$ cat src/rtl/madd_divider.sv
// Restoring unsigned divider: one quotient bit per cycle, result DW+1 edges after accept (1 for d==0).
// Accepts only when idle; holds the result until out_ready, then one idle bubble before the next accept.
module madd_divider #(
  parameter int DW = 4,
  parameter int VW = 2
) (
  input  logic          clk,
  input  logic          rst,
  input  logic          in_valid,
  output logic          in_ready,
  input  logic [DW-1:0] dividend,
  input  logic [VW-1:0] divisor,
  output logic          out_valid,
  input  logic          out_ready,
  output logic [DW-1:0] quotient,
  output logic [VW-1:0] remainder,
  output logic          div_zero
);

  localparam int CW = (DW > 1) ? $clog2(DW) : 1;

  typedef enum logic [1:0] {IDLE, BUSY, DONE} state_t;

  state_t        state_q, state_d;
  logic [DW-1:0] work_q, work_d;
  logic [VW-1:0] dvs_q, dvs_d;
  logic [VW-1:0] rem_q, rem_d;
  logic [CW-1:0] cnt_q, cnt_d;
  logic [DW-1:0] quo_q, quo_d;
  logic [VW-1:0] rmd_q, rmd_d;
  logic          dz_q, dz_d;

  logic [VW:0]   trial;
  logic          take;
  logic [VW-1:0] rem_nxt;
  logic          last;

  // rem_q < d always, so the shifted trial fits in VW+1 bits and never overflows.
  assign trial   = {rem_q, work_q[DW-1]};
  assign take    = (trial >= {1'b0, dvs_q});
  assign rem_nxt = take ? VW'(trial - {1'b0, dvs_q}) : trial[VW-1:0];
  assign last    = (cnt_q == CW'(DW - 1));

  always_ff @(posedge clk) begin
    if (rst) begin
      state_q <= IDLE;
    end else begin
      state_q <= state_d;
    end
  end

  always_comb begin
    state_d = state_q;
    case (state_q)
      IDLE: if (in_valid) state_d = (divisor != '0) ? BUSY : DONE;
      BUSY: if (last) state_d = DONE;
      DONE: if (out_ready) state_d = IDLE;
      default: state_d = IDLE;
    endcase
  end

  always_comb begin
    in_ready  = (state_q == IDLE);
    out_valid = (state_q == DONE);
  end

  always_comb begin
    work_d = work_q;
    dvs_d  = dvs_q;
    rem_d  = rem_q;
    cnt_d  = cnt_q;
    quo_d  = quo_q;
    rmd_d  = rmd_q;
    dz_d   = dz_q;
    case (state_q)
      IDLE: begin
        if (in_valid) begin
          work_d = dividend;
          dvs_d  = divisor;
          rem_d  = '0;
          cnt_d  = '0;
          if (divisor == '0) begin
            quo_d = '1;
            rmd_d = '0;
            dz_d  = 1'b1;
          end
        end
      end
      BUSY: begin
        // The dividend register shifts out numerator bits and shifts in quotient bits.
        work_d = {work_q[DW-2:0], take};
        rem_d  = rem_nxt;
        cnt_d  = cnt_q + CW'(1);
        if (last) begin
          quo_d = {work_q[DW-2:0], take};
          rmd_d = rem_nxt;
          dz_d  = 1'b0;
          cnt_d = '0;
        end
      end
      default: ;
    endcase
  end

  always_ff @(posedge clk) begin
    if (rst) begin
      work_q <= '0;
      dvs_q  <= '0;
      rem_q  <= '0;
      cnt_q  <= '0;
      quo_q  <= '0;
      rmd_q  <= '0;
      dz_q   <= 1'b0;
    end else begin
      work_q <= work_d;
      dvs_q  <= dvs_d;
      rem_q  <= rem_d;
      cnt_q  <= cnt_d;
      quo_q  <= quo_d;
      rmd_q  <= rmd_d;
      dz_q   <= dz_d;
    end
  end

  assign quotient  = quo_q;
  assign remainder = rmd_q;
  assign div_zero  = dz_q;

endmodule

$ cat config.mk
export PLATFORM = asap7
export DESIGN_NAME = madd_divider
export DESIGN_NICKNAME = d
export VERILOG_FILES = /design/src/rtl/madd_divider.sv
export SDC_FILE = /design/constraint.sdc
export NUM_CORES = 1
export LEC_CHECK = 0
export BUFFER_PORTS_ARGS = -buffer_cell BUFx4_ASAP7_75t_R
export CAP_MARGIN = 0
export CORE_UTILIZATION = 28
export CORNER = TC
export CTS_CLUSTER_SIZE = 14
export DETAILED_ROUTE_END_ITERATION = 6
export PLACE_DENSITY = 0.52
export SYNTH_ARGS = -nofsm -noshare
export SYNTH_HDL_FRONTEND = slang
export SYNTH_SLANG_ARGS = --single-unit
export TNS_END_PERCENT = 30
$ cat constraint.sdc
# times in ps, capacitances in fF
create_clock -name clk -period 370 [get_ports clk]
set_input_delay 37 -clock clk [delete_from_list [all_inputs] [get_ports clk]]
set_output_delay 37 -clock clk [all_outputs]
set_load 1 [all_outputs]
## After elaboration in Yosys (flattened, before gate mapping)

Index checks and enable logic that the tools add are counted.

- Logic and storage cells: 50
- Bits of input ports: 10
- Output and inout port bits: 9
- Bits in registers: 19

- Muxes and demuxes: 24
- Magnitude comparators: 1
- Equality and inequality tests: 7
- Reductions and logical operators: 8
- $add $sub $neg: 2

Operators with widths:

| kind | count |
|---|---|
| $mux 2 | 10 |
| $mux 4 | 4 |
| $pmux 4 s2 | 2 |
| $pmux 2 s2 | 3 |
| $pmux 2 s3 | 1 |
| $eq 2x2->1 const B | 2 |
| $logic_not 2->1 | 2 |
| $ne 2x1->1 const B | 2 |
| $ne 2x2->1 const B | 2 |
| $reduce_and 2->1 | 2 |
| $reduce_and 4->1 | 1 |
| $reduce_bool 2->1 | 2 |
| $ge 3x2->1 | 1 |
| $mux 1 | 3 |
| $reduce_and 3->1 | 1 |
| $add 2x1->2 const B | 1 |
| $eq 2x1->1 const B | 1 |
| $pmux 1 s2 | 1 |
| $sub 2x2->2 | 1 |

## Logic depth before layout (Yosys ltp)

Gate-level depths: netlist of run 1.

- Word-level depth: 4
- Depth in mapped cells: 6
- Mapped depth without buffers: 5

## Least setup slack after synthesis of run 1

Ideal clock, no wire load.

- Kind: reg-to-reg
- Start point: reg state_q[0]
- End point: reg work_q[2]
- Data arrival time: 216.7 ps
- Slack: 131.7 ps
- Clock period less this slack: 238.3 ps
- Cell stages (with the launch flop): 7
- Library setup time: 21.6 ps
- Path buffers: 1
- Cells stage by stage: DFFHQNx1 -> INVx1 -> NAND2x1 -> BUFx4f -> NAND2x1 -> OA211x2 -> AOI211x1

- Longest elaborated chain between the ends: 3

Ends and longest elaborated chain:

| item | line | text |
|---|---|---|
| start, declared | 24 | `state_t state_q, state_d;` |
| start signal, assigned | 48 | `state_q <= state_d;` |
| $eq 2x1->1 / $logic_not 2->1 (equally long branches) | 75 | `case (state_q)` |
| $reduce_bool 2->1 (no line) / $ne 2x2->1 (equally long branches) | - |  |
| $reduce_and 2->1 (no line) | - |  |
| end signal, assigned | 115 | `work_q <= work_d;` |
| end, declared | 25 | `logic [DW-1:0] work_q, work_d;` |

Several ways; a longest one is shown, not always the timed one.
A chain may end at the register's enable or synchronous reset.

## Final worst setup path of run 1

- Start point: reg state_q[0]
- End point: reg work_q[3]

Same word-level chain as after synthesis.

==> flow_summary.yaml, run 1 <==
status:
  status: "completed"
worst_setup_path:
  crit_required_ps: 402
  critPathKind: "reg -> reg"
  start_kind: "register"
  critPathArrivalTime_ps: 299
  path_max_fanout: 12
  crit_path_end_kind: "register"
timing:
  setup_viol: 0
  worst_pin_slew_ps: 108
  period_needed_ps: 267
  clock_skew_ps: 3.73
  fmax_mhz: 3740
  drv_slew: 0
  fin_crit_sh_pct: 72.2
  setup_tns_ps: 0
  rsz0062_at_grt: "false"
  max_slew_margin_pct: 66.2
  hold_viol: 0
floorplan:
  die-area_sq_um: 84.4
  core_area_sq_um: 50.0
  io-pin-count: 19
  dieWidth_um: 9.19
  start_util_pct: 28.9
  core.rowCount: 26
  die_y_um: 9.19
final_layout:
  fin_util_pct: 35.5
  fin_nets: 143
  syn_to_final_growth_pct: 22.8
  layout_common_cells: "19 x INVx1, 19 x DFFHQNx1, 18 x BUFx4"
  layout-drive-gt1-share_pct: 39.4
  diodes: 0
  n_fill_cell: 238
placed_design:
  place_hpwl_um: 215
  routabilityCongestion: 0.487
  port_buffers: 18
pwr:
  p_per_area_mw_per_mm2: 9040
  p_switching_uw: 46.8
  p_int_uw: 114
  p_clk_share_pct: 24.3
  p_leak_uw: 0.0151
  seq_power_share_pct: 47.4
  swShare_pct: 29.2
  vdd_drop_max_mv: 2.23
  combPwrFrac_pct: 28.4
flow_run:
  max_cap_viol_count: 0
yosys:
  ys_seq_area_share_pct: 38.3
  synth_cell_types: 21
  synth.avg_cell_area_sq_um: 0.127
  ys_seq_elements: 19
  yosysTopAreaCell: "DFFHQNx1"
  yosys-top-cells-area: "DFFHQNx1 38%, OA211x2 12%, NAND2x1 7.3%, INVx1 5.7%, AOI211x1 4.8%"
  yosysWarnings: 1
  syn_inst: 114
  synth_nets: 124
  syn_area_sq_um: 14.5
  yosysTopAreaCellShare_pct: 38.3
drt:
  wl_per_cell_um: 1.53
  postRouteAntennaNets: 0
  viasPerCell: 5.57
  drt-initial-drc-count: 32
  routed_wl_um: 281
  vias: 1024
  firstDrtPassIters: 3
  drc_errors: 0
cts:
  cts_buffers: 3
  postCtsResizedCells: 0
  cts.path.max_buffers: 2
  holdBufCountCts: 0
  postCtsSetupBuffers: 0
  cts.clk_slew.worst_paths_ps: 33
  htreeDepth: 1
  insertion_delay_ps: 46
  cts-root-buf: "BUFx2"
  cts_tree: "built"
  clock-sinks: 19
global_routing:
  grt_overflow: 0
  grt_pass1_wl_um: 465
  first_global_vias: 992
  track_usage_pct: 4.33
  grt_max_degree: 13
hold_path:
  hold_class: "in -> reg"
==> path summary, 6_finish.rpt <==
check / startpoint / end / slack [ps] / depth (start not counted)
setup reg to reg: state_q[0] / work_q[3] / 103 / 5
hold / removal: rst / cnt_q[1] / 11 / 2
hold reg to reg: work_q[2] / work_q[2] / 61 / 1
setup / recovery: state_q[0] / work_q[3] / 103 / 5
==> final cells by class <==
type                       instances  area, sq um  area share, %
clock buffer                       4        0.423           2.38
inverter                          20        0.933           5.25
timing repair buffer              18         1.84           10.3
sequential                        19         5.54           31.2
multi-input combinational         71         7.51           42.3
tap                               52         1.52           8.54
==> state kept, by name, summed over array words and instances, names as in the netlist <==
signal     cells
rem_q          2
remainder      2
dvs_q          2
work_q         4
div_zero       1
cnt_q          2
quotient       4
state_q        2
==> metrics by stage <==
step,cells,power [uW],instance area (sq um),setup slack [ps],hold WS (ps)
final,184,160,17.8,103,11.0
after global routing,184,167,17.8,88.1,7.63
after CTS,184,162,17.8,101,9.93
after detailed placement,180,124,17.3,107,62.4
after global placement,180,124,17.3,104,63.0
after floorplan,114,114,14.5,132,53.9
==> routing by layer <==
metal / vias up / wire length, um / GRT usage, %
M1: 427 / - / -
M2: 559 / 124 / 9.78
M3: 33 / 129 / 8.09
M4: 5 / 21 / 2.16
M5: 0 / 5 / 1.05
M6: 0 / 0 / 0
M7: - / 0 / 0
==> logic make-up after synthesis <==
family,after synthesis,synth area share [%]
flip-flops,19,38.3
buffers and inverters,24,9.78
AND/OR/NAND/NOR,30,18.8
AO/OA/AOI/OAI,41,33.2
==> worst max-delay path, cell delays in order, from the launching register on <==
cell      delay (ps)
DFFHQNx1          78
INVx1             36
NAND2x1           63
NAND2x1           16
OA211x2           41
AOI211x1          16
==> power by group through the flow <==
stage                     logic [uW]  clock network, uW  registers (uW)
final                           45.5               38.9            76.0
after global placement          45.7                  0            78.7
after CTS                       46.0               39.9            76.0
after floorplan                 36.5                  0            77.1
after detailed placement        45.8                  0            78.7
after global routing            48.1               42.1            76.5
==> cells in the mapped netlist <==
| cell type | instances |
|---|---|
| OA211x2 | 15 |
| OR4x1 | 2 |
| AO21x2 | 1 |
| INVx5 | 1 |
| DFFHQNx1 | 19 |
| OAI21x1 | 5 |
| BUFx4 | 1 |
| AOI21x1 | 4 |
| OR3x1 | 6 |
| INVx1 | 19 |
| OR2x2 | 1 |
| AND3x1 | 3 |
| NAND2x1 | 12 |
| AOI211x1 | 4 |
| OA21x2 | 6 |
| OAI22x1 | 1 |
| AO21x1 | 5 |
| AND2x2 | 5 |
| AND2x4 | 1 |
| BUFx4f | 2 |
| BUFx6f | 1 |
(Power assumes the default switching activity.)
==> run 2: changes to the inputs <==
==> constraint.sdc (replaced) <==
# times in ps, capacitances in fF
create_clock -name clk -period 260 [get_ports clk]
set_input_delay 26 -clock clk [delete_from_list [all_inputs] [get_ports clk]]
set_output_delay 26 -clock clk [all_outputs]
set_load 1 [all_outputs]
==> flow_summary.yaml, run 2 (synthesis gave the netlist of run 1 again) <==
cts:
  cts_tree: "built"
  cts.path.max_buffers: 2
  insertion_delay_ps: 47
  cts-root-buf: "BUFx2"
  clock-sinks: 19
  htreeDepth: 1
  cts.clk_slew.worst_paths_ps: 34
  cts_buffers: 3
timing:
  fin_crit_sh_pct: 94.4
  hold_viol: 0
  holdWs_ps: 14.0
  fmax_mhz: 4080
  period_needed_ps: 245
  drv_slew: 0
  rsz0062_at_grt: "false"
  max_slew_margin_pct: 66.9
  worst_pin_slew_ps: 106
  clock_skew_ps: 3.71
  setup_tns_ps: 0
  setup_viol: 0
worst_setup_path:
  crit_start: "state_q[1]"
  r2r_end: "quotient[1]"
  rrSetupSlack_ps: 15
  path_max_fanout: 8
  reg2reg_from: "state_q[1]"
  critPathKind: "reg -> reg"
  critPathArrivalTime_ps: 291
  crit_path_end_kind: "register"
  start_kind: "register"
  r2r_cells: 6
  endpoint: "quotient[1]"
  crit_required_ps: 305
drt:
  vias: 1036
  m4_length_um: 26
  drt-initial-drc-count: 16
  postRouteAntennaNets: 0
  firstDrtPassIters: 2
  wl_per_cell_um: 1.51
  wl_m2_um: 123
  routed_wl_um: 283
  route.m3.wl_um: 126
  drc_errors: 0
  viasPerCell: 5.54
final_layout:
  layout_common_cells: "19 x INVx1, 19 x DFFHQNx1, 18 x BUFx4"
  layout-drive-gt1-share_pct: 40.7
  stdcell_area_sq_um: 18.0
  diodes: 0
  syn_to_final_growth_pct: 24.5
  fin_nets: 146
  final_cells: 187
placed_design:
  port_buffers: 18
  place_hpwl_um: 217
  post_dp_cell_area_sq_um: 17.5
  routabilityCongestion: 0.480
  place_inst: 182
floorplan:
  start_util_pct: 28.9
  die-area_sq_um: 84.4
  io-pin-count: 19
  core_area_sq_um: 50.0
  die_y_um: 9.19
  core.rowCount: 26
  dieWidth_um: 9.19
pwr:
  p_switching_uw: 67.6
  p_per_area_mw_per_mm2: 12800
  power_uw: 231
  seq_power_share_pct: 45.9
  p_clk_share_pct: 24.3
  combPwrFrac_pct: 29.9
  swShare_pct: 29.3
  p_leak_uw: 0.0155
  vdd_drop_max_mv: 2.76
  p_int_uw: 163
flow_run:
  max_cap_viol_count: 0
global_routing:
  grt_max_degree: 13
  grt_overflow: 0
  grt_pass1_wl_um: 463
  track_usage_pct: 4.29
  first_global_vias: 1015
hold_path:
  hold_class: "in -> reg"
status:
  status: "completed"
==> run 2: cell types whose count changed in the layout (fill, tap and decap cells not counted) <==
cell / change
BUFx2: +1
BUFx3: +2
==> run 2: worst min-delay path by stage <==
| stage | to | slack [ps] | startpoint | depth (start not counted) |
|---|---|---|---|---|
| 6_report | dvs_q[0] | 14 | divisor[0] | 2 |
| 5_1_grt | dvs_q[1] | 12 | divisor[1] | 2 |
| 4_1_cts | dvs_q[0] | 13 | divisor[0] | 2 |
| 3_5_place_dp | rem_q[1] | 56 | rst | 2 |
| 3_3_place_gp | rem_q[1] | 56 | rst | 2 |
| 2_1_floorplan | cnt_q[1] | 43 | rst | 2 |
==> run 2: through the flow <==
stage               setup WS, ps  utilization (%)
floorplan                   21.7                -
global placement            25.7             35.0
detailed placement          21.5             35.0
CTS                         16.7             36.0
global route                9.27             36.0
finish                      14.6             36.0
==> run 2: cell type report <==
class | count | area, sq um
timing repair buffer | 21 | 2.08
inverter | 20 | 0.933
tap | 52 | 1.52
sequential | 19 | 5.54
multi-input combinational | 71 | 7.51
fill | 241 | 32.0
clock buffer | 4 | 0.423
==> run 2: repair_timing <==
item | CTS | global route
setup buffers | 0 | 0
resized for setup | 0 | 0
endpoints found under the setup margin | 0 | 0
hold buffers | 1 | 0
endpoints found under the hold margin | 3 | 0
==> run 2: power by group through the flow <==
| stage | Combinational [uW] | Sequential [uW] | Clock [uW] |
|---|---|---|---|
| 2_1_floorplan | 51.9 | 110 | 0 |
| 3_3_place_gp | 68.9 | 110 | 0 |
| 3_5_place_dp | 68.9 | 110 | 0 |
| 4_1_cts | 69.5 | 106 | 57.0 |
| 5_1_grt | 72.7 | 106 | 59.0 |
| 6_report | 68.8 | 106 | 55.9 |
==> run 2: critical path, stage by stage (launching register included) <==
cell and delay (ps):
DFFHQNx1 56, BUFx3 31, INVx5 11, OR4x1 46
AO21x2 34, OR3x1 30, OA211x2 35
==> run 2: per-layer routing <==
layer	GRT usage [%]	up-vias	part of all wire, %
M1	-	433	-
M2	9.35	543	43
M3	8.02	55	45
M4	2.63	5	9.2
M5	0.901	0	1.8
M6	0	0	0
M7	0	-	0
==> run 3: changes to the inputs <==
--- a/config.mk
+++ b/config.mk
@@ -7,6 +7,7 @@
 export LEC_CHECK = 0
 export BUFFER_PORTS_ARGS = -buffer_cell BUFx4_ASAP7_75t_R
 export CAP_MARGIN = 0
+export CORE_ASPECT_RATIO = 1.4
 export CORE_UTILIZATION = 28
 export CORNER = TC
 export CTS_CLUSTER_SIZE = 14
==> flow_summary.yaml, run 3 (synthesis gave the netlist of run 1 again) <==
pwr:
  p_per_area_mw_per_mm2: 11900
  p_int_uw: 152
  p_leak_uw: 0.0155
  combPwrFrac_pct: 31.7
  swShare_pct: 30.6
  p_clk_share_pct: 19.7
  vdd_drop_max_mv: 2.05
  seq_power_share_pct: 48.6
  p_switching_uw: 67.1
worst_setup_path:
  crit_path_end_kind: "register"
  critPathKind: "reg -> reg"
  crit_start: "state_q[1]"
  reg2reg_from: "state_q[1]"
  critPathArrivalTime_ps: 282
  crit_required_ps: 294
  path_max_fanout: 10
  start_kind: "register"
drt:
  vias: 1038
  firstDrtPassIters: 2
  viasPerCell: 5.22
  wl_per_cell_um: 1.40
  drc_errors: 0
  postRouteAntennaNets: 0
  drt-initial-drc-count: 7
  routed_wl_um: 279
global_routing:
  first_global_vias: 973
  grt_overflow: 0
  track_usage_pct: 4.14
  grt_pass1_wl_um: 442
  grt_max_degree: 13
final_layout:
  fin_util_pct: 36.2
  diodes: 0
  syn_to_final_growth_pct: 26.8
  final_cells: 199
  layout-drive-gt1-share_pct: 41.6
  layout_common_cells: "19 x INVx1, 19 x DFFHQNx1, 18 x BUFx4"
  stdcell_area_sq_um: 18.3
  fin_nets: 148
cts:
  cts.clk_slew.worst_paths_ps: 35
  postCtsResizedCells: 0
  cts-root-buf: "BUFx2"
  insertion_delay_ps: 46
  clock-sinks: 19
  cts_buffers: 3
  cts.path.max_buffers: 2
  htreeDepth: 1
  cts_tree: "built"
flow_run:
  max_cap_viol_count: 0
floorplan:
  dieWidth_um: 8.07
  start_util_pct: 28.6
  core_area_sq_um: 50.6
  die-area_sq_um: 84.8
  core.rowCount: 31
  io-pin-count: 19
  die_y_um: 10.5
placed_design:
  routabilityCongestion: 0.484
  port_buffers: 18
  post_dp_cell_area_sq_um: 18.0
  place_inst: 194
  place_hpwl_um: 221
timing:
  worst_pin_slew_ps: 86.0
  setup_viol: 0
  drv_slew: 0
  hold_viol: 0
  fmax_mhz: 4040
  rsz0062_at_grt: "false"
  period_needed_ps: 247
  fin_crit_sh_pct: 95.2
  setup_tns_ps: 0
  clock_skew_ps: 3.79
  holdWs_ps: 14.3
  max_slew_margin_pct: 73.1
hold_path:
  hold_class: "in -> reg"
  worstHoldStart: "divisor[1]"
status:
  status: "completed"
-- run 3: changes by cell type in the layout (fill, tap and decap cells not counted) --
cell	delta
BUFx2	+1
BUFx10	-1
BUFx3	+2
-- run 3: what timing repair did --
item | in CTS | in global routing
hold endpoints to repair | 4 | 0
hold buffers | 1 | 0
setup buffers | 0 | 0
-- run 3: layout make-up --
type	instances	area, sq um
multi-input combinational	71	7.51
timing repair buffer	23	2.26
clock buffer	4	0.292
tap	62	1.81
inverter	20	0.933
sequential	19	5.54
fill	277	32.3
-- run 3: power groups by stage --
stage               registers, uW  logic [uW]  clock network, uW
floorplan                     110        51.9                  0
global placement              110        69.5                  0
detailed placement            110        69.8                  0
CTS                           107        70.2               44.4
global route                  107        72.9               46.3
finish                        107        69.4               43.2
-- run 3: worst max-delay path, cell delays in order (launching register included) --
cell      delay (ps)
DFFHQNx1          85
INVx5             14
OR4x1             47
AOI21x1           45
OA211x2           42
-- run 3: per-layer routing --
metal / share of wire, % / wire, um / up-vias / global-route usage [%]
M7: 0 / 0 / - / 0
M6: 0 / 0 / 0 / 0
M5: 2.9 / 8 / 0 / 1.93
M4: 4.3 / 12 / 7 / 1.11
M3: 49 / 137 / 29 / 8.24
M2: 43 / 121 / 565 / 8.93
M1: - / - / 437 / -
-- run 3: worst paths after layout --
check / slack [ps] / cells after the start / end
setup / recovery: 13 / 4 / quotient[0]
hold / removal: 14 / 2 / dvs_q[1]
setup reg to reg: 13 / 4 / quotient[0]
hold reg to reg: 62 / 1 / work_q[1]
-- run 3: metrics by stage --
stage | total power (uW) | worst slack [ps]
after floorplan | 162 | 21.7
after global placement | 180 | 19.9
after detailed placement | 180 | 17.8
after CTS | 221 | 13.0
after global routing | 226 | 8.17
final | 219 | 12.5
